This design was run with a modified .lib file in place of the original IHP SG13G2 PDK's. Gate delays, capacitances and power were changed (see the excerpt below), so these are not the results of the original IHP SG13G2. The PDK's .lef, .gds and wire RC files are unchanged.

### config.mk
export PLATFORM = ihp-sg13g2
export DESIGN_NAME = hazard_forwarding_unit_flat
export DESIGN_NICKNAME = d
export VERILOG_FILES = /design/src/rtl/hazard_pkg.sv /design/src/rtl/hazard_forwarding_unit_if.sv /design/src/rtl/fwd_select.sv /design/src/rtl/hazard_forwarding_unit.sv /design/src/flat_wrapper.sv
export SDC_FILE = /design/constraint.sdc
export NUM_CORES = 1
export LEC_CHECK = 0
export ABC_CLOCK_PERIOD_IN_PS = 1500
export BUFFER_PORTS_ARGS = -buffer_cell sg13g2_buf_2
export CORE_AREA = 18 18 155 90
export DETAILED_ROUTE_END_ITERATION = 10
export DIE_AREA = 0 0 173 108
export LIB_FILES = /design/modified/sg13g2_stdcell_typ_1p20V_25C.lib
export PLACE_DENSITY = 0.64
export SYNTH_ARGS = -nofsm -noshare
export SYNTH_HDL_FRONTEND = slang
export SYNTH_SLANG_ARGS = --single-unit
### constraint.sdc
create_clock -name clk -period 1.5 [get_ports clk]
set_clock_uncertainty 0.15 [all_clocks]
set_input_delay 0.375 -clock clk [delete_from_list [all_inputs] [get_ports clk]]
set_output_delay 0.375 -clock clk [all_outputs]
set_load 0.02 [all_outputs]
### src/rtl/hazard_pkg.sv
// hazard_pkg: shared widths, forward-select codes and the shadow-stage record
package hazard_pkg;
    localparam int REG_W = 4;
    localparam int CNT_W = 16;
    localparam logic [1:0] FWD_RF  = 2'b00;
    localparam logic [1:0] FWD_EX  = 2'b01;
    localparam logic [1:0] FWD_MEM = 2'b10;
    localparam logic [1:0] FWD_WB  = 2'b11;
    localparam logic [REG_W-1:0] REG_PC = 4'd15;
    typedef struct packed {
        logic             valid;
        logic [REG_W-1:0] dest;
        logic             load;
    } shadow_t;
endpackage

### src/rtl/hazard_forwarding_unit_if.sv
// hazard_forwarding_unit_if: ID-stage hazard inputs and pipeline control outputs
interface hazard_forwarding_unit_if;
    logic                            id_valid;
    logic [hazard_pkg::REG_W-1:0]    id_ra;
    logic [hazard_pkg::REG_W-1:0]    id_rb;
    logic [hazard_pkg::REG_W-1:0]    id_rd;
    logic                            id_use_ra;
    logic                            id_use_rb;
    logic                            id_use_rd;
    logic [hazard_pkg::REG_W-1:0]    id_dest;
    logic                            id_rf_e;
    logic                            id_load;
    logic                            branch_taken;
    logic                            enable_pc;
    logic                            enable_ifid;
    logic                            cu_mux_sel;
    logic                            ifid_clear;
    logic [1:0]                      s_pa;
    logic [1:0]                      s_pb;
    logic [1:0]                      s_pd;
    logic [hazard_pkg::CNT_W-1:0]    stall_count;
    modport master (
        output id_valid, id_ra, id_rb, id_rd, id_use_ra, id_use_rb, id_use_rd,
        output id_dest, id_rf_e, id_load, branch_taken,
        input  enable_pc, enable_ifid, cu_mux_sel, ifid_clear, s_pa, s_pb, s_pd, stall_count
    );
    modport slave (
        input  id_valid, id_ra, id_rb, id_rd, id_use_ra, id_use_rb, id_use_rd,
        input  id_dest, id_rf_e, id_load, branch_taken,
        output enable_pc, enable_ifid, cu_mux_sel, ifid_clear, s_pa, s_pb, s_pd, stall_count
    );
endinterface

### src/rtl/fwd_select.sv
// fwd_select: priority forward-select for one operand (index 0 = EX, 1 = MEM, 2 = WB)
module fwd_select
    import hazard_pkg::*;
(
    input  logic                       use_op,
    input  logic [REG_W-1:0]           idx,
    input  logic [2:0]                 vld,
    input  logic [2:0][REG_W-1:0]      dst,
    output logic [1:0]                 sel
);
    logic [2:0] hit;
    always_comb begin
        hit[0] = vld[0] && (dst[0] == idx);
        hit[1] = vld[1] && (dst[1] == idx);
        hit[2] = vld[2] && (dst[2] == idx);
        sel = (!use_op || idx == REG_PC) ? FWD_RF :
              hit[0] ? FWD_EX :
              hit[1] ? FWD_MEM :
              hit[2] ? FWD_WB : FWD_RF;
    end
endmodule

### src/rtl/hazard_forwarding_unit.sv
// hazard_forwarding_unit: shadow EX/MEM/WB tracking, operand forwarding, load-use stall and branch flush
module hazard_forwarding_unit
    import hazard_pkg::*;
(
    input  logic                      clk,
    input  logic                      reset,
    hazard_forwarding_unit_if.slave   bus
);
    shadow_t          ex, mem, wb;
    logic             stall, match_ex, unused_load;
    logic [CNT_W-1:0] cnt;
    function automatic logic src_hit(input logic u, input logic [REG_W-1:0] idx, input logic [REG_W-1:0] d);
        return u && (idx != REG_PC) && (idx == d);
    endfunction
    always_comb begin
        match_ex = src_hit(bus.id_use_ra, bus.id_ra, ex.dest) |
                   src_hit(bus.id_use_rb, bus.id_rb, ex.dest) |
                   src_hit(bus.id_use_rd, bus.id_rd, ex.dest);
        stall = ex.valid & ex.load & match_ex;
        bus.enable_pc = ~stall;
        bus.enable_ifid = ~stall;
        bus.cu_mux_sel = stall;
        bus.ifid_clear = ~stall & bus.branch_taken & bus.id_valid & reset;
        bus.stall_count = cnt;
    end
    assign unused_load = wb.load;
    // A stalled instruction stays in ID, so a bubble (valid = 0) enters EX
    always_ff @(posedge clk or negedge reset) begin
        if (!reset) begin
            ex  <= '0;
            mem <= '0;
            wb  <= '0;
            cnt <= '0;
        end else begin
            wb  <= mem;
            mem <= ex;
            ex  <= {bus.id_valid & bus.id_rf_e & (bus.id_dest != REG_PC) & ~stall, bus.id_dest, bus.id_load};
            if (stall && cnt != '1) cnt <= cnt + 1'b1;
        end
    end
    fwd_select u_pa (
        .use_op (bus.id_use_ra),
        .idx    (bus.id_ra),
        .vld    ({wb.valid, mem.valid, ex.valid}),
        .dst    ({wb.dest, mem.dest, ex.dest}),
        .sel    (bus.s_pa)
    );
    fwd_select u_pb (
        .use_op (bus.id_use_rb),
        .idx    (bus.id_rb),
        .vld    ({wb.valid, mem.valid, ex.valid}),
        .dst    ({wb.dest, mem.dest, ex.dest}),
        .sel    (bus.s_pb)
    );
    fwd_select u_pd (
        .use_op (bus.id_use_rd),
        .idx    (bus.id_rd),
        .vld    ({wb.valid, mem.valid, ex.valid}),
        .dst    ({wb.dest, mem.dest, ex.dest}),
        .sel    (bus.s_pd)
    );
endmodule

### src/flat_wrapper.sv
// flat-port wrapper written by rule: the top's interface ports become plain ports
module hazard_forwarding_unit_flat import hazard_pkg::*;
  (clk, reset, bus_id_valid, bus_id_ra, bus_id_rb, bus_id_rd, bus_id_use_ra, bus_id_use_rb, bus_id_use_rd, bus_id_dest, bus_id_rf_e, bus_id_load, bus_branch_taken, bus_enable_pc, bus_enable_ifid, bus_cu_mux_sel, bus_ifid_clear, bus_s_pa, bus_s_pb, bus_s_pd, bus_stall_count);
  hazard_forwarding_unit_if bus_i ();
  input  logic clk;
  input  logic reset;
  input wire logic [$bits(bus_i.id_valid)-1:0] bus_id_valid;
  input wire logic [$bits(bus_i.id_ra)-1:0] bus_id_ra;
  input wire logic [$bits(bus_i.id_rb)-1:0] bus_id_rb;
  input wire logic [$bits(bus_i.id_rd)-1:0] bus_id_rd;
  input wire logic [$bits(bus_i.id_use_ra)-1:0] bus_id_use_ra;
  input wire logic [$bits(bus_i.id_use_rb)-1:0] bus_id_use_rb;
  input wire logic [$bits(bus_i.id_use_rd)-1:0] bus_id_use_rd;
  input wire logic [$bits(bus_i.id_dest)-1:0] bus_id_dest;
  input wire logic [$bits(bus_i.id_rf_e)-1:0] bus_id_rf_e;
  input wire logic [$bits(bus_i.id_load)-1:0] bus_id_load;
  input wire logic [$bits(bus_i.branch_taken)-1:0] bus_branch_taken;
  output wire logic [$bits(bus_i.enable_pc)-1:0] bus_enable_pc;
  output wire logic [$bits(bus_i.enable_ifid)-1:0] bus_enable_ifid;
  output wire logic [$bits(bus_i.cu_mux_sel)-1:0] bus_cu_mux_sel;
  output wire logic [$bits(bus_i.ifid_clear)-1:0] bus_ifid_clear;
  output wire logic [$bits(bus_i.s_pa)-1:0] bus_s_pa;
  output wire logic [$bits(bus_i.s_pb)-1:0] bus_s_pb;
  output wire logic [$bits(bus_i.s_pd)-1:0] bus_s_pd;
  output wire logic [$bits(bus_i.stall_count)-1:0] bus_stall_count;
  assign bus_i.id_valid = bus_id_valid;
  assign bus_i.id_ra = bus_id_ra;
  assign bus_i.id_rb = bus_id_rb;
  assign bus_i.id_rd = bus_id_rd;
  assign bus_i.id_use_ra = bus_id_use_ra;
  assign bus_i.id_use_rb = bus_id_use_rb;
  assign bus_i.id_use_rd = bus_id_use_rd;
  assign bus_i.id_dest = bus_id_dest;
  assign bus_i.id_rf_e = bus_id_rf_e;
  assign bus_i.id_load = bus_id_load;
  assign bus_i.branch_taken = bus_branch_taken;
  assign bus_enable_pc = bus_i.enable_pc;
  assign bus_enable_ifid = bus_i.enable_ifid;
  assign bus_cu_mux_sel = bus_i.cu_mux_sel;
  assign bus_ifid_clear = bus_i.ifid_clear;
  assign bus_s_pa = bus_i.s_pa;
  assign bus_s_pb = bus_i.s_pb;
  assign bus_s_pd = bus_i.s_pd;
  assign bus_stall_count = bus_i.stall_count;
  hazard_forwarding_unit u_core (.clk(clk), .reset(reset), .bus(bus_i));
endmodule
### ihp-sg13g2_excerpts/config.mk
# From ihp-sg13g2/config.mk (excerpt)
# The design's config.mk overrides what is set with ?=.
export DONT_USE_CELLS += \
sg13g2_lgcp_1 \
sg13g2_sighold \
sg13g2_slgcp_1 \
sg13g2_dfrbp_2
export MIN_ROUTING_LAYER    ?= Metal2
export MAX_ROUTING_LAYER    ?= Metal5
### ihp-sg13g2_excerpts/tech.lef
# From ihp-sg13g2/lef/sg13g2_tech.lef (excerpt)
LAYER Metal2
  TYPE ROUTING ;
  DIRECTION VERTICAL ;
  PITCH 0.48 ;
  WIDTH 0.20 ;
END Metal2
LAYER Metal3
  TYPE ROUTING ;
  DIRECTION HORIZONTAL ;
  PITCH 0.42 ;
  WIDTH 0.20 ;
END Metal3
LAYER Metal4
  TYPE ROUTING ;
  DIRECTION VERTICAL ;
  PITCH 0.48 ;
  WIDTH 0.20 ;
END Metal4
LAYER Metal5
  TYPE ROUTING ;
  DIRECTION HORIZONTAL ;
  PITCH 0.42 ;
  WIDTH 0.20 ;
END Metal5
# From ihp-sg13g2/lef/sg13g2_stdcell.lef (excerpt)
SITE CoreSite
  CLASS CORE ;
  SIZE 0.48 BY 3.78 ;
END CoreSite
### ihp-sg13g2_excerpts/setRC.tcl
# From ihp-sg13g2/setRC.tcl (excerpt)
# Resistance in kohm and capacitance in pF, per um of wire. Final timing uses extracted values instead.
set_layer_rc -layer Metal2 -resistance 2.53519E-03 -capacitance 1.69121E-04
set_layer_rc -layer Metal3 -resistance 1.54329E-03 -capacitance 1.82832E-04
set_layer_rc -layer Metal4 -resistance 6.31424E-04 -capacitance 1.66454E-04
set_layer_rc -layer Metal5 -resistance 6.84051E-04 -capacitance 8.57431E-05
set_wire_rc -signal -resistance 2.07259E-03 -capacitance 1.73072E-04
set_wire_rc -clock -resistance 2.48603E-03 -capacitance 1.44812E-04
### ihp-sg13g2_excerpts/modified/cells.lib
/* modified .lib (not the original values) */
/* Excerpt of the modified library that the flow read. It holds, for a selection of cell families,
   the type with the most instances after synthesis of run 1. Some cells of the worst setup path
   after synthesis of run 1 are included. Delay tables are given for some arcs of that path, cut to
   the rows and columns near its slews and loads. The other tables are samples, cut to their first
   index points. Other cells, attributes and tables are omitted. */
/* /design/modified/sg13g2_stdcell_typ_1p20V_25C.lib (modified) */
library (sg13g2_stdcell_typ_1p20V_25C) {
  delay_model : table_lookup;
  capacitive_load_unit (1,pf);
  leakage_power_unit : "1pW";
  time_unit : "1ns";
  voltage_unit : "1V";
  nom_voltage : 1.2;
  power_lut_template (POWER_7x7ds1) {
    variable_1 : input_transition_time;
    variable_2 : total_output_net_capacitance;
  }
  lu_table_template (TIMING_DELAY_7x7ds1) {
    variable_1 : input_net_transition;
    variable_2 : total_output_net_capacitance;
  }
  power_lut_template (passive_POWER_7x1ds1) {
    variable_1 : input_transition_time;
  }
  cell (sg13g2_a21oi_1) {
    area : 9.072;
    cell_leakage_power : 92.7264;
    pin (Y) {
      direction : "output";
      function : "!((A1*A2)+B1)";
    }
    pin (A1) {
      direction : "input";
      capacitance : 0.00274267;
    }
    pin (A2) {
      direction : "input";
      capacitance : 0.00277504;
    }
    pin (B1) {
      direction : "input";
      capacitance : 0.00261924;
    }
  }
  cell (sg13g2_a21oi_2) {
    area : 14.5152;
    pin (Y) {
      direction : "output";
      function : "!((A1*A2)+B1)";
      timing () {
        related_pin : "A2";
        timing_sense : negative_unate;
        timing_type : combinational;
        cell_fall (TIMING_DELAY_7x7ds1) {
          index_1 ("0.0186, 0.0966, 0.174");
          index_2 ("0.001, 0.0468");
          values ( \
            "0.0325801, 0.11034", \
            "0.0549604, 0.14025", \
            "0.0693093, 0.166064" \
          );
        }
      }
    }
    pin (A1) {
      direction : "input";
      capacitance : 0.00528987;
    }
    pin (A2) {
      direction : "input";
      capacitance : 0.00553305;
    }
    pin (B1) {
      direction : "input";
      capacitance : 0.0051325;
    }
  }
  cell (sg13g2_and2_1) {
    area : 9.072;
    pin (X) {
      direction : "output";
      function : "(A*B)";
      timing () {
        related_pin : "B";
        timing_sense : positive_unate;
        timing_type : combinational;
        cell_fall (TIMING_DELAY_7x7ds1) {
          index_1 ("0.0186, 0.0966");
          index_2 ("0.001, 0.0234");
          values ( \
            "0.0669748, 0.128582", \
            "0.106129, 0.168969" \
          );
        }
      }
    }
    pin (A) {
      direction : "input";
      capacitance : 0.00254256;
    }
    pin (B) {
      direction : "input";
      capacitance : 0.00253612;
    }
  }
  cell (sg13g2_and4_1) {
    area : 14.5152;
    cell_leakage_power : 107.855;
    pin (X) {
      direction : "output";
      function : "(A*B*C*D)";
      timing () {
        related_pin : "D";
        timing_sense : positive_unate;
        timing_type : combinational;
        cell_rise (TIMING_DELAY_7x7ds1) {
          index_1 ("0.0186, 0.0966");
          index_2 ("0.001, 0.0234, 0.039");
          values ( \
            "0.152239, 0.242541, 0.292166", \
            "0.182705, 0.273424, 0.32291" \
          );
        }
      }
    }
    pin (A) {
      direction : "input";
      capacitance : 0.00236977;
    }
    pin (B) {
      direction : "input";
      capacitance : 0.00249579;
    }
    pin (C) {
      direction : "input";
      capacitance : 0.00249119;
    }
    pin (D) {
      direction : "input";
      capacitance : 0.00249915;
    }
  }
  cell (sg13g2_buf_8) {
    area : 23.5872;
    cell_leakage_power : 505.664;
    pin (X) {
      direction : "output";
      function : "A";
      timing () {
        related_pin : "A";
        timing_sense : positive_unate;
        timing_type : combinational;
        cell_rise (TIMING_DELAY_7x7ds1) {
          index_1 ("0.0186, 0.0966, 0.174");
          index_2 ("0.001, 0.1872");
          values ( \
            "0.0419028, 0.0965332", \
            "0.0702589, 0.125771", \
            "0.088707, 0.145692" \
          );
        }
      }
    }
    pin (A) {
      direction : "input";
      capacitance : 0.00788052;
    }
  }
  cell (sg13g2_dfrbpq_1) {
    area : 48.9888;
    cell_leakage_power : 673.881;
    pin (Q) {
      direction : "output";
      function : "IQ";
      timing () {
        related_pin : "CLK";
        timing_sense : non_unate;
        timing_type : rising_edge;
        cell_rise (TIMING_DELAY_7x7ds1) {
          index_1 ("0.0186, 0.0966, 0.174");
          index_2 ("0.001, 0.0234");
          values ( \
            "0.12505, 0.177245", \
            "0.155106, 0.207762", \
            "0.175642, 0.2282" \
          );
        }
      }
    }
    pin (CLK) {
      direction : "input";
      capacitance : 0.00293586;
      internal_power () {
        rise_power (passive_POWER_7x1ds1) {
          index_1 ("0.0186, 0.0966, 0.174");
          values ( \
            "0.00961072, 0.00927463, 0.0092976" \
          );
        }
      }
    }
    pin (D) {
      direction : "input";
      capacitance : 0.0015048;
    }
    pin (RESET_B) {
      direction : "input";
      capacitance : 0.00539186;
    }
    ff (IQ,IQN) {
      clear : "RESET_B'";
      clocked_on : "CLK";
      next_state : "D";
    }
  }
  cell (sg13g2_inv_1) {
    area : 5.4432;
    cell_leakage_power : 49.1425;
    pin (Y) {
      direction : "output";
      function : "!(A)";
    }
    pin (A) {
      direction : "input";
      capacitance : 0.00223661;
    }
  }
  cell (sg13g2_inv_4) {
    area : 10.8864;
    pin (Y) {
      direction : "output";
      function : "!(A)";
      timing () {
        related_pin : "A";
        timing_sense : negative_unate;
        timing_type : combinational;
        cell_rise (TIMING_DELAY_7x7ds1) {
          index_1 ("0.0966, 0.174");
          index_2 ("0.001, 0.0936");
          values ( \
            "0.0313767, 0.128092", \
            "0.0383506, 0.161943" \
          );
        }
      }
    }
    pin (A) {
      direction : "input";
      capacitance : 0.00875246;
    }
  }
  cell (sg13g2_mux2_1) {
    area : 18.144;
    cell_leakage_power : 270.973;
    pin (X) {
      direction : "output";
      function : "(!S*A0)+(S*A1)";
      timing () {
        related_pin : "A0";
        timing_sense : positive_unate;
        timing_type : combinational;
        cell_rise (TIMING_DELAY_7x7ds1) {
          index_1 ("0.0186, 0.0966, 0.174");
          index_2 ("0.001, 0.0234");
          values ( \
            "0.0645429, 0.122237", \
            "0.0935559, 0.151521", \
            "0.113299, 0.171994" \
          );
        }
      }
    }
    pin (A0) {
      direction : "input";
      capacitance : 0.00228005;
    }
    pin (A1) {
      direction : "input";
      capacitance : 0.00236538;
    }
    pin (S) {
      direction : "input";
      capacitance : 0.00414125;
    }
  }
  cell (sg13g2_nand2_1) {
    area : 7.2576;
    cell_leakage_power : 70.6837;
    pin (Y) {
      direction : "output";
      function : "!(A*B)";
      internal_power () {
        related_pin : "B";
        rise_power (POWER_7x7ds1) {
          index_1 ("0.0186, 0.0966, 0.174");
          index_2 ("0.001, 0.0234, 0.039");
          values ( \
            "0.00161125, 0.00173311, 0.00171273", \
            "0.00148524, 0.00162067, 0.00162496", \
            "0.00158133, 0.00156973, 0.00160038" \
          );
        }
      }
    }
    pin (A) {
      direction : "input";
      capacitance : 0.00268391;
    }
    pin (B) {
      direction : "input";
      capacitance : 0.00276965;
    }
  }
  cell (sg13g2_nand4_1) {
    area : 10.8864;
    pin (Y) {
      direction : "output";
      function : "!(A*B*C*D)";
      timing () {
        related_pin : "D";
        timing_sense : negative_unate;
        timing_type : combinational;
        cell_fall (TIMING_DELAY_7x7ds1) {
          index_1 ("0.0186, 0.0966");
          index_2 ("0.001, 0.0234");
          values ( \
            "0.053092, 0.16697", \
            "0.0696282, 0.18559" \
          );
        }
      }
    }
    pin (A) {
      direction : "input";
      capacitance : 0.00267006;
    }
    pin (B) {
      direction : "input";
      capacitance : 0.00279962;
    }
    pin (C) {
      direction : "input";
      capacitance : 0.00281704;
    }
    pin (D) {
      direction : "input";
      capacitance : 0.00278939;
    }
  }
  cell (sg13g2_nor4_1) {
    area : 10.8864;
    cell_leakage_power : 71.8285;
    pin (Y) {
      direction : "output";
      function : "!(A+B+C+D)";
      timing () {
        related_pin : "A";
        timing_sense : negative_unate;
        timing_type : combinational;
        cell_rise (TIMING_DELAY_7x7ds1) {
          index_1 ("0.0186, 0.0966");
          index_2 ("0.001, 0.0234");
          values ( \
            "0.108918, 0.359646", \
            "0.132691, 0.384153" \
          );
        }
      }
    }
    pin (A) {
      direction : "input";
      capacitance : 0.00232966;
    }
    pin (B) {
      direction : "input";
      capacitance : 0.00234234;
    }
    pin (C) {
      direction : "input";
      capacitance : 0.00231842;
    }
    pin (D) {
      direction : "input";
      capacitance : 0.00220942;
    }
  }
  cell (sg13g2_o21ai_1) {
    area : 9.072;
    cell_leakage_power : 138.038;
    pin (Y) {
      direction : "output";
      function : "!((A1+A2)*B1)";
      timing () {
        related_pin : "A1";
        timing_sense : negative_unate;
        timing_type : combinational;
        cell_rise (TIMING_DELAY_7x7ds1) {
          index_1 ("0.0186, 0.0966, 0.174");
          index_2 ("0.001, 0.0234, 0.039");
          values ( \
            "0.046789, 0.156539, 0.231689", \
            "0.0667438, 0.179222, 0.25457", \
            "0.0797188, 0.198635, 0.274259" \
          );
        }
      }
    }
    pin (A1) {
      direction : "input";
      capacitance : 0.00279839;
    }
    pin (A2) {
      direction : "input";
      capacitance : 0.0027727;
    }
    pin (B1) {
      direction : "input";
      capacitance : 0.00266399;
    }
  }
  cell (sg13g2_or2_1) {
    area : 9.072;
    cell_leakage_power : 128.682;
    pin (X) {
      direction : "output";
      function : "(A+B)";
      timing () {
        related_pin : "A";
        timing_sense : positive_unate;
        timing_type : combinational;
        cell_rise (TIMING_DELAY_7x7ds1) {
          index_1 ("0.0186, 0.0966");
          index_2 ("0.001, 0.0234");
          values ( \
            "0.0343837, 0.074628", \
            "0.0570535, 0.0976171" \
          );
        }
      }
    }
    pin (A) {
      direction : "input";
      capacitance : 0.00237;
    }
    pin (B) {
      direction : "input";
      capacitance : 0.00220524;
    }
  }
  cell (sg13g2_xor2_1) {
    area : 14.5152;
    cell_leakage_power : 136.765;
    pin (X) {
      direction : "output";
      function : "(A^B)";
      timing () {
        related_pin : "A";
        timing_sense : non_unate;
        timing_type : combinational;
        cell_rise (TIMING_DELAY_7x7ds1) {
          index_1 ("0.0186, 0.0966, 0.174");
          index_2 ("0.001, 0.0234");
          values ( \
            "0.0399338, 0.129654", \
            "0.0593909, 0.152162", \
            "0.071298, 0.171108" \
          );
        }
      }
      internal_power () {
        related_pin : "B";
        rise_power (POWER_7x7ds1) {
          index_1 ("0.0186, 0.0966, 0.174");
          index_2 ("0.001, 0.0234, 0.039");
          values ( \
            "0.00437871, 0.00412071, 0.00398732", \
            "0.0039493, 0.00391509, 0.00382891", \
            "0.00385339, 0.00386644, 0.00380319" \
          );
        }
      }
    }
    pin (A) {
      direction : "input";
      capacitance : 0.0042515;
    }
    pin (B) {
      direction : "input";
      capacitance : 0.00380035;
    }
  }
}
Results with the modified .lib:
Yosys cells after proc, flatten, opt, wreduce, memory -nomap -nowiden --
Index checks and enable logic that the tools add are counted. Widths: inputs -> output; s select.
Word-level totals: word-level logic and storage cells 74, flip-flop bits (word level) 32, input port bits 25
Cells by class: add/subtract/negate cells 1, mux-type cells 12, equal/unequal tests 20, bitwise gates (word level) 11, reduce and logical (&&, ||, !) cells 22
Operators with widths (number):
- $eq 4x4->1 | 12
- $mux 2 | 12
- $add 16x1->16 const B | 1
- $logic_and 1x1->1 | 16
- $ne 16x16->1 const B | 1
- $ne 4x4->1 const B | 4
- $eq 4x4->1 const B | 3
- $and 1x1->1 | 8
- $logic_not 1->1 | 3
- $logic_or 1x1->1 | 3
- $or 1x1->1 | 2
- $not 1->1 | 1

Longest topological paths before layout --
Gate-level depths: netlist of run 1.
depth in word-level cells 10, depth in mapped cells 8

Cells and area by module --
From an unflattened synthesis of run 1, not the netlist that was laid out.
Second synthesis, totals: cell total of the unflattened synthesis 205, area total of the unflattened synthesis 3641.4 µm²
Modules (own cells, without submodules):
- hazard_forwarding_unit | times used 1, area each 2688.9 µm², cells an instance 130
- fwd_select | times used 3, area each 317.5 µm², cells an instance 25

Worst setup path before layout of run 1 --
OpenSTA, ideal clock, no wires.
kind input to output, start input bus_id_ra[2], end output bus_ifid_clear, stages 7, data arrival time 1.081 ns, setup slack -0.106 ns, required time 0.975 ns, path buffers 1, cell sequence nand4_1 > and2_1 > a22oi_1 > a21oi_2 > inv_4 > buf_8 > and4_1
Between the ends: longest elaborated chain between the ends 10, elaborated cells on any way between the ends 11
Ends and longest elaborated chain:
- from (decl) | line flat_wrapper.sv:8 | input wire logic [$bits(bus_i.id_ra)-1:0] bus_id_ra;
- $ne 4x4->1 | line hazard_forwarding_unit.sv:13 | return u && (idx != REG_PC) && (idx == d);
- $logic_and 1x1->1 | line hazard_forwarding_unit.sv:13
- $logic_and 1x1->1 (*) | line hazard_forwarding_unit.sv:13
- $or 1x1->1 (*) | line hazard_forwarding_unit.sv:16 | match_ex = src_hit(bus.id_use_ra, bus.id_ra, ex.dest) |
- $or 1x1->1 (*) | line hazard_forwarding_unit.sv:17 | src_hit(bus.id_use_rb, bus.id_rb, ex.dest) |
- $and 1x1->1 (*) | line hazard_forwarding_unit.sv:19 | stall = ex.valid & ex.load & match_ex;
- via bus_cu_mux_sel | line flat_wrapper.sv:20 | output wire logic [$bits(bus_i.cu_mux_sel)-1:0] bus_cu_mux_sel;
- $not 1->1 (*)
- via bus_enable_ifid | line flat_wrapper.sv:19 | output wire logic [$bits(bus_i.enable_ifid)-1:0] bus_enable_ifid;
- $and 1x1->1 (*) (3 in a row) | line hazard_forwarding_unit.sv:23 | bus.ifid_clear = ~stall & bus.branch_taken & bus.id_valid & reset;
- to (decl) | line flat_wrapper.sv:21 | output wire logic [$bits(bus_i.ifid_clear)-1:0] bus_ifid_clear;
Mark *: on every way through the listed nets, which the timed path passes. The rest lies on a longest branch.

Worst setup path in the final report of run 1 --
start input bus_id_rd[2], end output bus_ifid_clear
Between the ends: longest elaborated chain between the ends 9, elaborated cells on any way between the ends 10
Ends and longest elaborated chain:
- from (decl) | line flat_wrapper.sv:10 | input wire logic [$bits(bus_i.id_rd)-1:0] bus_id_rd;
- $ne 4x4->1 | line hazard_forwarding_unit.sv:13
- $logic_and 1x1->1 | line hazard_forwarding_unit.sv:13
- $logic_and 1x1->1 (*) | line hazard_forwarding_unit.sv:13
- $or 1x1->1 (*) | line hazard_forwarding_unit.sv:17
- $and 1x1->1 (*) | line hazard_forwarding_unit.sv:19
- $not 1->1 (*) | line hazard_forwarding_unit.sv:23
- $and 1x1->1 (*) (3 in a row) | line hazard_forwarding_unit.sv:23
Every way passes the cells marked *; elsewhere a longest branch is shown, timed or not.

Use of the excerpt's cells after synthesis of run 1 --
Cells by type:
- xor2_1 | number 38, area 551.6 µm²
- dfrbpq_1 | number 32, area 1567.6 µm²
- nand2_1 | number 17, area 123.4 µm²
- nor4_1 | number 10, area 108.9 µm²
- nand4_1 | number 6, area 65.3 µm²
- inv_1 | number 6, area 32.7 µm²
- and4_1 | number 5, area 72.6 µm²
- a21oi_1 | number 5, area 45.4 µm²
- or2_1 | number 5, area 45.4 µm²
- mux2_1 | number 3, area 54.4 µm²
- and2_1 | number 3, area 27.2 µm²
- o21ai_1 | number 3, area 27.2 µm²
- buf_8 | number 1, area 23.6 µm²
- a21oi_2 | number 1, area 14.5 µm²
- inv_4 | number 1, area 10.9 µm²
- types not in the excerpt (13) | number 38, area 457.2 µm²
- all cells | number 174, area 3227.7 µm²

Cell delays on the worst setup path before layout of run 1 --
OpenSTA, ideal clock, no wires.
Start of the path: kind input to output, arrival at the input port 0.3750 ns
Arcs:
- nand4_1 | arc D -> Y, edges rise -> fall, input transition 0.0000 ns, fanout 2, load 0.0051 pF, arc delay 0.0701 ns
- and2_1 | arc B -> X, edges fall -> fall, input transition 0.0597 ns, fanout 2, load 0.0052 pF, arc delay 0.0992 ns
- a22oi_1 | arc B1 -> Y, edges fall -> rise, input transition 0.0310 ns, fanout 1, load 0.0056 pF, arc delay 0.0715 ns
- a21oi_2 | arc A2 -> Y, edges rise -> fall, input transition 0.0707 ns, fanout 6, load 0.0389 pF, arc delay 0.1161 ns
- inv_4 | arc A -> Y, edges fall -> rise, input transition 0.1044 ns, fanout 6, load 0.0196 pF, arc delay 0.0520 ns
- buf_8 | arc A -> X, edges rise -> rise, input transition 0.0423 ns, fanout 11, load 0.0485 pF, arc delay 0.0645 ns
- and4_1 | arc D -> X, edges rise -> rise, input transition 0.0287 ns, fanout 1, load 0.0200 pF, arc delay 0.2328 ns
At the end point: data arrival time 1.0812 ns, required time 0.9750 ns, setup slack -0.1062 ns

Results with the modified .lib:
==> results of run 1 <==
==> how the worst max path moves through the flow <==
stage | cells after the start | slack, ps | end | startpoint
2_1_floorplan | 7 | -70 | bus_ifid_clear | bus_id_rd[2]
3_3_place_gp | 9 | -90 | bus_ifid_clear | bus_id_rd[2]
3_5_place_dp | 9 | -110 | bus_ifid_clear | bus_id_rd[2]
4_1_cts | 8 | -100 | bus_ifid_clear | bus_id_rd[0]
5_1_grt | 9 | -190 | bus_ifid_clear | bus_id_rd[2]
6_report | 9 | -130 | bus_ifid_clear | bus_id_rd[2]
==> flip-flops by register name, indices dropped and copies added (netlist names) <==
| name | flops |
|---|---|
| u_core.ex | 6 |
| u_core.bus.stall_count | 16 |
| u_core.wb | 5 |
| u_core.mem | 5 |
==> routing by layer <==
metal | global-route usage | routed length, um | vias up
Metal1 | - | - | 835
Metal2 | 0.144 | 4520 | 694
Metal3 | 0.0699 | 2630 | 29
Metal4 | 0 | 121 | 0
Metal5 | 0 | 0 | -
==> layout make-up <==
| cell class | instances | area share |
|---|---|---|
| Sequential cell | 32 | 0.338 |
| Multi-Input combinational cell | 132 | 0.355 |
| Inverter | 7 | 0.00940 |
| Timing Repair Buffer | 96 | 0.269 |
| Clock buffer | 9 | 0.0282 |
==> metrics by stage <==
stage / power [W] / area [um2] / util / TNS [ps] / hold WS, ps
after floorplan: 0.00116 / 3230 / - / -78.7 / 16.4
after global placement: 0.00125 / 3910 / 0.422 / -666 / 43.5
after detailed placement: 0.00125 / 3910 / 0.422 / -1170 / 47.8
after CTS: 0.00160 / 4430 / 0.478 / -370 / 52.8
after global routing: 0.00168 / 4630 / 0.499 / -1140 / 57.5
final: 0.00160 / 4630 / 0.499 / -556 / 49.5
==> logic make-up after synthesis <==
family / Yosys count / share of synthesized area
AO/OA/AOI/OAI: 11 / 0.0337
flip-flops: 32 / 0.486
buffers and inverters: 10 / 0.0259
multiplexers: 3 / 0.0169
AND/OR/NAND/NOR: 72 / 0.231
XOR/XNOR: 46 / 0.207
==> worst max-delay path: stages <==
cell	delay, ps
sg13g2_buf_16	40
sg13g2_buf_16	50
sg13g2_xor2_1	70
sg13g2_nor4_2	160
sg13g2_a22oi_1	130
sg13g2_a21oi_2	90
sg13g2_inv_4	30
sg13g2_and4_2	100
sg13g2_buf_8	60
==> cells in the final DEF (no fill, tap or decap), types with 2 or more instances in the layout <==
| master | count |
|---|---|
| sg13g2_xor2_1 | 38 |
| sg13g2_nor4_2 | 8 |
| sg13g2_o21ai_1 | 3 |
| sg13g2_nor2_1 | 4 |
| sg13g2_and4_1 | 4 |
| sg13g2_a21oi_2 | 3 |
| sg13g2_xnor2_1 | 8 |
| sg13g2_inv_1 | 6 |
| sg13g2_nor3_1 | 3 |
| sg13g2_nand4_1 | 6 |
| sg13g2_nand2b_1 | 4 |
| sg13g2_buf_16 | 8 |
| sg13g2_nand2_2 | 3 |
| sg13g2_buf_2 | 45 |
| sg13g2_dfrbpq_1 | 32 |
| sg13g2_buf_4 | 11 |
| sg13g2_buf_1 | 32 |
| sg13g2_nor4_1 | 6 |
| sg13g2_mux2_1 | 3 |
| sg13g2_and2_1 | 2 |
| sg13g2_or2_1 | 5 |
| sg13g2_nand3_1 | 5 |
| sg13g2_nand2_1 | 14 |
| sg13g2_a22oi_1 | 2 |
| sg13g2_a21oi_1 | 3 |
| sg13g2_buf_8 | 9 |
| sg13g2_and3_1 | 3 |
==> power by group <==
part / switching [W] / internal (W) / total, W
registers: 0.0000431 / 0.00105 / 0.00109
clock network: 0.000182 / 0.000132 / 0.000314
logic: 0.000105 / 0.0000917 / 0.000197
==> repair_timing <==
item,4_1_cts,5_1_grt
hold buffers,0,0
pin swaps,14,12
endpoints found under the setup margin,8,15
hold endpoints to repair,0,0
setup buffers,11,4
gates resized for setup,26,18
==> results.rst, run 1 <==
.. list-table::
   :header-rows: 1

   * - Metric
     - Value
   * - Outcome
     - finished, violations left
   * - Violations in the final reports
     - setup timing
   * - Pins over their fanout limit
     - 0
   * - Detailed placement HPWL
     - roughly 5300 um
   * - Post-Place Cells
     - around 260
   * - Min-Delay Path Class
     - flop to flop
   * - Clock sink total
     - 32
   * - Transition time of the tightest slew-check pin
     - between 200 and 250 ps
   * - Mean instance size in the synthesized netlist
     - 18.6 um2
   * - Cell area after synthesis
     - about 3200 um2
   * - Final max-slew violation count
     - 0
   * - Class of the most critical setup path
     - primary input to output port
   * - Largest cells by area after synthesis
     - sg13g2_dfrbpq_1 49%, sg13g2_xor2_1 17%, sg13g2_nand2_1 3.8%, sg13g2_xnor2_1 3.6%, sg13g2_nor4_1 3.4%
   * - Tap Count
     - 0
   * - Routability-driven placement congestion ratio
     - 0.501
   * - Power density relative to cell area
     - ~350 nW/um2
   * - Cell with the most instances after synthesis
     - sg13g2_xor2_1
   * - Post-synthesis cell type with the largest combined area
     - sg13g2_dfrbpq_1
   * - Vias post-DR
     - about 1.6k
   * - Pin count of the biggest net entering global routing
     - 9
   * - Worst Setup Slack post-DPL
     - -113 ps
   * - Area taken by flip-flops and latches
     - between 1500 and 2000 um2
   * - Final worst-path setup slack
     - -128 ps
   * - Area overhead of the layout relative to synthesis
     - 43.5%
   * - Maximum operating frequency
     - 0.614 GHz
   * - Worst EP required
     - around 970 ps
   * - CTS buffer count
     - 9
   * - Port-buffer cells
     - 50
   * - Worst path arrival time
     - about 1100 ps
   * - Average routed wire per standard cell
     - 26.3 um
   * - Final Cycle Share
     - 1.09
   * - Clock slew at reported path FFs
     - roughly 30 ps
   * - Sink of the worst hold path
     - u_core.wb[5]$_DFF_PN0_
   * - Share of the synthesized area in the top cell type
     - 0.486
   * - Maximum level of the CTS H-tree
     - 3
   * - Routed wire length
     - 7270 um
   * - Clock insertion delay at the later pin of the skew report
     - 150 ps
   * - Die Ht
     - 108 um
   * - Commonest cells post-synth
     - 38 x sg13g2_xor2_1, 32 x sg13g2_dfrbpq_1, 17 x sg13g2_nand2_1, 10 x sg13g2_nor4_1, 8 x sg13g2_xnor2_1
   * - Vias in the first global route
     - between 1.5k and 2k
   * - Antenna violations before repair
     - 0
   * - Total GRT Usage
     - 0.0511
   * - Endpoints failing hold
     - 0
   * - Predominant post-synthesis flop cell
     - sg13g2_dfrbpq_1
   * - Reg-to-Reg Start
     - u_core.ex[4]$_DFF_PN0_
   * - Number of warnings printed during yosys synthesis
     - 1
   * - Die Area
     - between 15000 and 20000 um2
   * - Total DRC errors in the routed layout
     - 0
   * - Share of layout cells above drive strength 1
     - 0.330
   * - Residual antenna-violating net count after detailed routing
     - 0
   * - Area of combinational cells with multiple inputs
     - 1650 um2
   * - Relative slew margins
     - 0.903
   * - Max-capacitance violation count
     - 0
   * - Global-route congestion overflow total
     - 0
   * - Number of cell instances on the worst register-to-register path
     - 10
   * - Vias/cell
     - between 5 and 6
   * - Post-layout nets
     - 303
   * - Die width
     - between 150 and 200 um
   * - FF+latch count, synth
     - 32
   * - Seq/Total Area, Yosys
     - 0.486
   * - Floorplan row count
     - 18
   * - Unrepaired setup endpoints after global routing
     - yes
   * - Number of detailed-routing iterations run before antenna repair
     - 4
   * - Critical path peak fanout
     - 3
   * - CTS Root Buffer Type
     - sg13g2_buf_4
   * - Core outline area
     - around 9300 um2
   * - Initial core utilization
     - 0.348
   * - Number of cells produced by synthesis
     - between 150 and 200
   * - Category of the worst setup path capture point
     - output port
   * - Reg-to-reg endpoint
     - u_core.bus.stall_count[8]$_DFFE_PN0P_
   * - Number of diodes
     - 0
   * - Non-filler cells in the finished layout
     - approximately 280
   * - Hold Crit Start
     - u_core.mem[5]$_DFF_PN0_
   * - Global-route wire length before repair
     - roughly 11000 um
   * - Synth cell types
     - 28
   * - Syn_nets
     - approximately 200
   * - Number of primary I/O pins
     - 51
   * - Number of DRC violations after detailed-routing iteration 0
     - 144
   * - Crit path launch type
     - primary input
   * - Total leakage power
     - around 270 nW
   * - Maximum root-to-sink buffer count
     - 2
   * - Worst ir drop on vdd
     - ~5400 uV
   * - Number of inserted filler cells in the final layout
     - about 520
   * - CTS tree
     - done
   * - Setup violators final
     - 7
   * - Final min period
     - 1630 ps
   * - Number of instances on the worst hold path
     - 0
   * - Worst reg-to-reg setup slack
     - ~160 ps
No activity file was read; power rests on OpenSTA's default activity.
==> run 2: changes to the inputs <==
Settings changed: CORE_AREA 18 18 155 90 to 18 18 164 95, DIE_AREA 0 0 173 108 to 0 0 182 113, PLACE_DENSITY 0.64 to 0.63, SYNTH_HIERARCHICAL from default to 1.
Results with the modified .lib:
==> results.rst, run 2 <==
.. list-table::
   :header-rows: 1

   * - Metric
     - Value
   * - Outcome
     - finished, violations left
   * - Violations in the final reports
     - setup timing
   * - Commonest cells post-synth
     - 46 x sg13g2_xor2_1, 32 x sg13g2_dfrbpq_1, 14 x sg13g2_a221oi_1, 13 x sg13g2_nand3_1, 12 x sg13g2_nand2_1
   * - CTS Root Buffer Type
     - sg13g2_buf_8
   * - Clock insertion delay at the later pin of the skew report
     - 120 ps
   * - Share of the synthesized area in the top cell type
     - 0.431
   * - Number of warnings printed during yosys synthesis
     - 7
   * - Routed wire length
     - 9510 um
   * - Synth cell types
     - 28
   * - Relative slew margins
     - 0.890
   * - Final instance area
     - between 5000 and 6000 um2
   * - Non-filler cells in the finished layout
     - 317
   * - Tap Count
     - 0
   * - Final max-slew violation count
     - 0
   * - FF+latch count, synth
     - 32
   * - CTS tree
     - done
   * - Residual antenna-violating net count after detailed routing
     - 0
   * - Crit path launch type
     - primary input
   * - Clock sink total
     - 32
   * - Worst Setup Slack post-DPL
     - -155 ps
   * - Average routed wire per standard cell
     - approximately 30 um
   * - Max-capacitance violation count
     - 0
   * - Wire length the detailed router placed on Metal2
     - 4660 um
   * - Die Area
     - around 21000 um2
   * - Largest register FFs
     - 16
   * - Port-buffer cells
     - 50
   * - Post-layout nets
     - roughly 340
   * - Initial core utilization
     - 0.331
   * - Routed wire length on Metal3
     - roughly 4600 um
   * - Category of the worst setup path capture point
     - output port
   * - Pin count of the biggest net entering global routing
     - 9
   * - Vias/cell
     - between 6 and 7
   * - Cell with the most instances after synthesis
     - sg13g2_xor2_1
   * - Predominant post-synthesis flop cell
     - sg13g2_dfrbpq_1
   * - Share of total power in sequential cells
     - 0.594
   * - Area overhead of the layout relative to synthesis
     - 46.1%
   * - Critical path peak fanout
     - 2
   * - Core outline area
     - ~11000 um2
   * - Detailed placement HPWL
     - approximately 7400 um
   * - Final TNS setup
     - -697 ps
   * - Seq/Total Area, Yosys
     - 0.431
   * - Clock share of power
     - 0.268
   * - Most common cell type on the critical path
     - sg13g2_buf_8
   * - Die width
     - about 180 um
   * - Floorplan row count
     - 20
   * - Global-route congestion overflow total
     - 0
   * - Unrepaired setup endpoints after global routing
     - yes
   * - Setup violators final
     - 9
   * - Power density relative to cell area
     - approximately 350 nW/um2
   * - Highest-delay cell along the critical path
     - sg13g2_and4_2
   * - Clock slew at reported path FFs
     - 20 ps
   * - Vias in the first global route
     - just over 2k
   * - Number of cells produced by synthesis
     - 205
   * - Number of detailed-routing iterations run before antenna repair
     - 4
   * - Vias post-DR
     - 1945
   * - Total GRT Usage
     - 0.0621
   * - Antenna violations before repair
     - 0
   * - Class of the most critical setup path
     - primary input to output port
   * - Share of layout cells above drive strength 1
     - 0.303
   * - Post-Place Cells
     - between 200 and 300
   * - Global-route wire length before repair
     - 14000 um
   * - Switching power
     - between 0.0004 and 0.0005 W
   * - Ordered list of cells on the worst path
     - buf_16 > and3_1 > o21ai_1 > a22oi_1 > buf_8 > and2_2 > and4_2 > buf_8
   * - Dpl cell area
     - 4420 um2
   * - Slowest Stage Delay on Critical Path
     - ~180 ps
   * - Min-Delay Path Class
     - flop to flop
   * - Transition time of the tightest slew-check pin
     - 275 ps
   * - Mean instance size in the synthesized netlist
     - around 18 um2
   * - Syn_nets
     - 230
   * - Number of DRC violations after detailed-routing iteration 0
     - 98
   * - Worst EP required
     - 970 ps
   * - Internal power
     - ~0.0014 W
   * - Routability-driven placement congestion ratio
     - 0.527
   * - Final min period
     - about 1600 ps
   * - Worst ir drop on vdd
     - around 5800 uV
   * - CTS buffer count
     - 9
   * - Number of primary I/O pins
     - about 50
   * - Final worst-path setup slack
     - -127 ps
   * - Cell area after synthesis
     - around 3600 um2
   * - Endpoints failing hold
     - 0
   * - Number of inserted filler cells in the final layout
     - between 600 and 700
   * - Largest cells by area after synthesis
     - sg13g2_dfrbpq_1 43%, sg13g2_xor2_1 18%, sg13g2_a221oi_1 5.6%, sg13g2_xnor2_1 4.4%, sg13g2_nand3_1 3.2%
   * - Hold buffers post-CTS
     - 0
   * - Total leakage power
     - about 320 nW
   * - Worst path arrival time
     - 1100 ps
   * - Final Cycle Share
     - 1.08
   * - CP top delay family
     - simple AND/OR/NAND/NOR gates
   * - Maximum level of the CTS H-tree
     - 3
   * - Detail Route Metal4 WL
     - 248 um
   * - Number of diodes
     - 0
   * - Proportion of total power due to net switching
     - 0.223
   * - Combinational share of power
     - 0.137
   * - Crit path buf inv count
     - 3
   * - Die Ht
     - around 110 um
   * - Top library cells by usage in the layout, fill and taps aside
     - 46 x sg13g2_buf_2, 46 x sg13g2_xor2_1, 38 x sg13g2_buf_1
   * - Maximum root-to-sink buffer count
     - 2
   * - Pins over their fanout limit
     - 0
   * - Maximum operating frequency
     - a little over 0.6 GHz
   * - Post-synthesis cell type with the largest combined area
     - sg13g2_dfrbpq_1
   * - Total DRC errors in the routed layout
     - 0
[run 2: cell types whose count changed after synthesis, sizes merged, moves of 5 or more]
cell	before	now
a221oi	0	14
nor3	4	9
nand3	5	13
nor4	14	4
and2	3	8
xor2	38	46
nand2	17	12
[run 2: power by group through the flow]
| stage | combinational [W] | sequential, W | clock, W |
|---|---|---|---|
| after CTS | 0.000228 | 0.00109 | 0.000507 |
| after global routing | 0.000274 | 0.00110 | 0.000538 |
| after global placement | 0.000189 | 0.00109 | 0 |
| final | 0.000253 | 0.00109 | 0.000493 |
| after detailed placement | 0.000193 | 0.00110 | 0 |
| after floorplan | 0.0000757 | 0.00110 | 0 |
[run 2: layer usage]
| metal | vias up | global-route usage | share of wire |
|---|---|---|---|
| Metal5 | - | 0 | 0 |
| Metal4 | 0 | 0 | 0.026 |
| Metal3 | 55 | 0.110 | 0.48 |
| Metal2 | 901 | 0.143 | 0.49 |
| Metal1 | 989 | - | - |
[run 2: worst paths after layout]
path                                                    endpoint  slack [ps]                    start  cells after the start
min                                       u_core/wb[5]$_DFF_PN0_          50  u_core/mem[5]$_DFF_PN0_                      0
max in group asynchronous                u_core/mem[3]$_DFF_PN0_         370                    reset                      4
min reg2reg                               u_core/wb[5]$_DFF_PN0_          50  u_core/mem[5]$_DFF_PN0_                      0
min in group asynchronous  u_core/bus.stall_count[2]$_DFFE_PN0P_         260                    reset                      1
max                                               bus_ifid_clear        -130             bus_id_rb[0]                      8
max reg2reg                u_core/bus.stall_count[8]$_DFFE_PN0P_         150   u_core/ex[4]$_DFF_PN0_                      8
[run 2: worst reg2reg max path, stage delays in order, from the launching register on]
cell	delay, ps
sg13g2_dfrbpq_1	180
sg13g2_buf_1	130
sg13g2_xor2_1	70
sg13g2_nor4_1	160
sg13g2_o21ai_1	80
sg13g2_buf_1	120
sg13g2_buf_1	130
sg13g2_a221oi_1	140
sg13g2_xor2_1	90
[run 2: logic make-up (layout without fill, tap and decap cells)]
family | after synthesis | after routing | share of synthesized area
xor+xnor | 57 | 57 | 0.227
buf+inv | 14 | 126 | 0.0324
mux | 3 | 3 | 0.0149
flops | 32 | 32 | 0.431
compound gates | 26 | 26 | 0.0907
simple gates | 73 | 73 | 0.204
[run 2: metrics by stage]
stage           util  total power (W)  hold WS, ps
6_report       0.484          0.00184         49.3
5_1_grt        0.484          0.00191         57.9
4_1_cts        0.464          0.00183         49.2
3_5_place_dp   0.402          0.00129         42.8
3_3_place_gp   0.402          0.00128         41.3
2_1_floorplan      -          0.00117         16.4
[run 2: what timing repair did]
| item | 4_1_cts | 5_1_grt |
|---|---|---|
| pin swaps | 19 | 13 |
| resized for setup | 37 | 20 |
| setup buffers | 8 | 3 |
| endpoints found under the setup margin | 10 | 10 |
| gates cloned | 0 | 0 |
[run 2: layout make-up]
type	count	area, um2	share of cell area
timing repair buffer	110	1480	0.279
clock buffer	9	212	0.0399
sequential	32	1570	0.295
multi-input combinational	159	2020	0.379
inverter	7	39.9	0.00750
==> run 3: changes to the inputs <==
Settings changed: ABC_CLOCK_PERIOD_IN_PS 1500 to default, CAP_MARGIN from default to 0, CORE_AREA 18 18 164 95 to 18 18 147 86, DIE_AREA 0 0 182 113 to 0 0 165 104, PLACE_DENSITY 0.63 to 0.75.
Results with the modified .lib:
==> results.rst, run 3 (same netlist as run 2, synthesis figures left out) <==
.. list-table::
   :header-rows: 1

   * - Metric
     - Value
   * - Die Ht
     - 104 um
   * - Tap Count
     - 0
   * - Worst EP required
     - 970 ps
   * - CTS tree
     - done
   * - Final instance area
     - roughly 5200 um2
   * - Class of the most critical setup path
     - primary input to output port
   * - Maximum root-to-sink buffer count
     - 2
   * - Final Cycle Share
     - 1.09
   * - Hold buffers post-CTS
     - 0
   * - Port-buffer cells
     - 50
   * - Antenna violations before repair
     - 0
   * - Vias in the first global route
     - 1972
   * - Number of primary I/O pins
     - 51
   * - Worst path arrival time
     - around 1100 ps
   * - Routed wire length
     - between 8000 and 9000 um
   * - Die width
     - about 170 um
   * - Floorplan row count
     - 17
   * - Pins over their fanout limit
     - 0
   * - Share of layout cells above drive strength 1
     - 0.300
   * - Pin count of the biggest net entering global routing
     - 9
   * - Global-route wire length before repair
     - about 14000 um
   * - Number of DRC violations after detailed-routing iteration 0
     - 199
   * - CTS Root Buffer Type
     - sg13g2_buf_4
   * - Max-capacitance violation count
     - 0
   * - Commonest non-fill, non-tap cell in the layout
     - sg13g2_xor2_1
   * - Final max-slew violation count
     - 0
   * - Routability-driven placement congestion ratio
     - 0.503
   * - Routed wire length on Metal3
     - roughly 3400 um
   * - Largest register FFs
     - 16
   * - Die Area
     - roughly 17000 um2
   * - Violations in the final reports
     - setup timing
   * - Transition time of the tightest slew-check pin
     - about 250 ps
   * - Crit path launch type
     - primary input
   * - Category of the worst setup path capture point
     - output port
   * - Residual antenna-violating net count after detailed routing
     - 0
   * - Area overhead of the layout relative to synthesis
     - 44.0%
   * - Total DRC errors in the routed layout
     - 0
   * - Clock slew at reported path FFs
     - around 30 ps
   * - Post-Place Cells
     - about 290
   * - Launching instance or port of the critical path
     - bus_id_rb[0]
   * - Critical path peak fanout
     - 3
   * - Clock insertion delay at the later pin of the skew report
     - 150 ps
   * - Global-route congestion overflow total
     - 0
   * - Initial core utilization
     - 0.441
   * - Final TNS setup
     - -417 ps
   * - Top library cells by usage in the layout, fill and taps aside
     - 46 x sg13g2_xor2_1, 37 x sg13g2_buf_2, 34 x sg13g2_buf_1
   * - Total GRT Usage
     - 0.0705
   * - Relative slew margins
     - 0.901
   * - Endpoints failing hold
     - 0
   * - Worst ir drop on vdd
     - 3610 uV
   * - Dpl cell area
     - 4330 um2
   * - Final worst-path setup slack
     - -128 ps
   * - Setup violators final
     - 9
   * - Non-filler cells in the finished layout
     - about 310
   * - Power density relative to cell area
     - roughly 320 nW/um2
   * - Total leakage power
     - ~200 nW
   * - Detail Route Metal4 WL
     - between 300 and 400 um
   * - Detailed placement HPWL
     - 6080 um
   * - Vias/cell
     - 6.39
   * - Hold Crit Start
     - u_core/mem[5]$_DFF_PN0_
   * - Number of detailed-routing iterations run before antenna repair
     - 4
   * - Maximum level of the CTS H-tree
     - 3
   * - Number of diodes
     - 0
   * - Outcome
     - finished, violations left
   * - Min-Delay Path Class
     - flop to flop
   * - Post-layout nets
     - 334
   * - Number of inserted filler cells in the final layout
     - roughly 380
   * - Reg-to-Reg Start
     - u_core/ex[1]$_DFF_PN0_
   * - Wire length the detailed router placed on Metal2
     - 5100 um
   * - Vias post-DR
     - between 1.5k and 2k
   * - Maximum operating frequency
     - a little over 0.6 GHz
   * - Average routed wire per standard cell
     - between 20 and 30 um
   * - CTS buffer count
     - 9
   * - Clock sink total
     - 32
   * - Unrepaired setup endpoints after global routing
     - yes
   * - Final min period
     - between 1500 and 2000 ps
   * - Core outline area
     - 8270 um2
[run 3: cell types whose count changed in the layout (fill, tap and decap cells not counted), sizes merged]
cell,delta
buf,-10
[run 3: timing repair]
action,CTS,global route
setup endpoints to repair,9,10
pin swaps,21,19
setup buffers,4,7
resized for setup,47,18
[run 3: area by class of cell]
cell class                 count  area [um2]  share of cell area
multi-input combinational    159        2020               0.385
inverter                       7        43.5             0.00830
timing repair buffer         100        1480               0.282
sequential                    32        1570               0.300
clock buffer                   9         131              0.0249
[run 3: worst max-delay path, stage by stage]
cell and delay [ps]:
sg13g2_buf_16 40, sg13g2_and3_1 120, sg13g2_o21ai_1 60, sg13g2_a22oi_1 110, sg13g2_and2_2 150, sg13g2_and4_2 190, sg13g2_buf_8 60
[run 3: final timing paths]
path	end	slack (ps)	cells past startpoint
worst max-delay path	bus_ifid_clear	-130	7
worst min-delay path	u_core/wb[5]$_DFF_PN0_	50	0
worst max register to register	u_core/bus.stall_count[3]$_DFFE_PN0P_	30	13
worst min register to register	u_core/wb[5]$_DFF_PN0_	50	0
max in group asynchronous	u_core/wb[1]$_DFF_PN0_	570	4
min in group asynchronous	u_core/bus.stall_count[4]$_DFFE_PN0P_	230	1
[run 3: power breakdown]
group	switching, W	internal, W
logic	0.000132	0.000116
registers	0.0000450	0.00105
clock network	0.000194	0.000132
[run 3: routing by layer]
metal / vias to the layer above / GRT usage / part of all wire
Metal4: 0 / 0 / 0.044
Metal2: 923 / 0.195 / 0.57
Metal5: - / 0 / 0
Metal3: 65 / 0.0982 / 0.38
Metal1: 973 / - / -
[run 3: through the flow]
| step | hold slack [ps] | setup WS, ps | util | power, W |
|---|---|---|---|---|
| final | 47.5 | -128 | 0.635 | 0.00167 |
| after global routing | 51.2 | -195 | 0.635 | 0.00175 |
| after CTS | 45.7 | -98.6 | 0.605 | 0.00165 |
| after detailed placement | 40.0 | -116 | 0.524 | 0.00128 |
| after global placement | 42.0 | -127 | 0.524 | 0.00127 |
| after floorplan | 16.4 | -72.5 | - | 0.00117 |
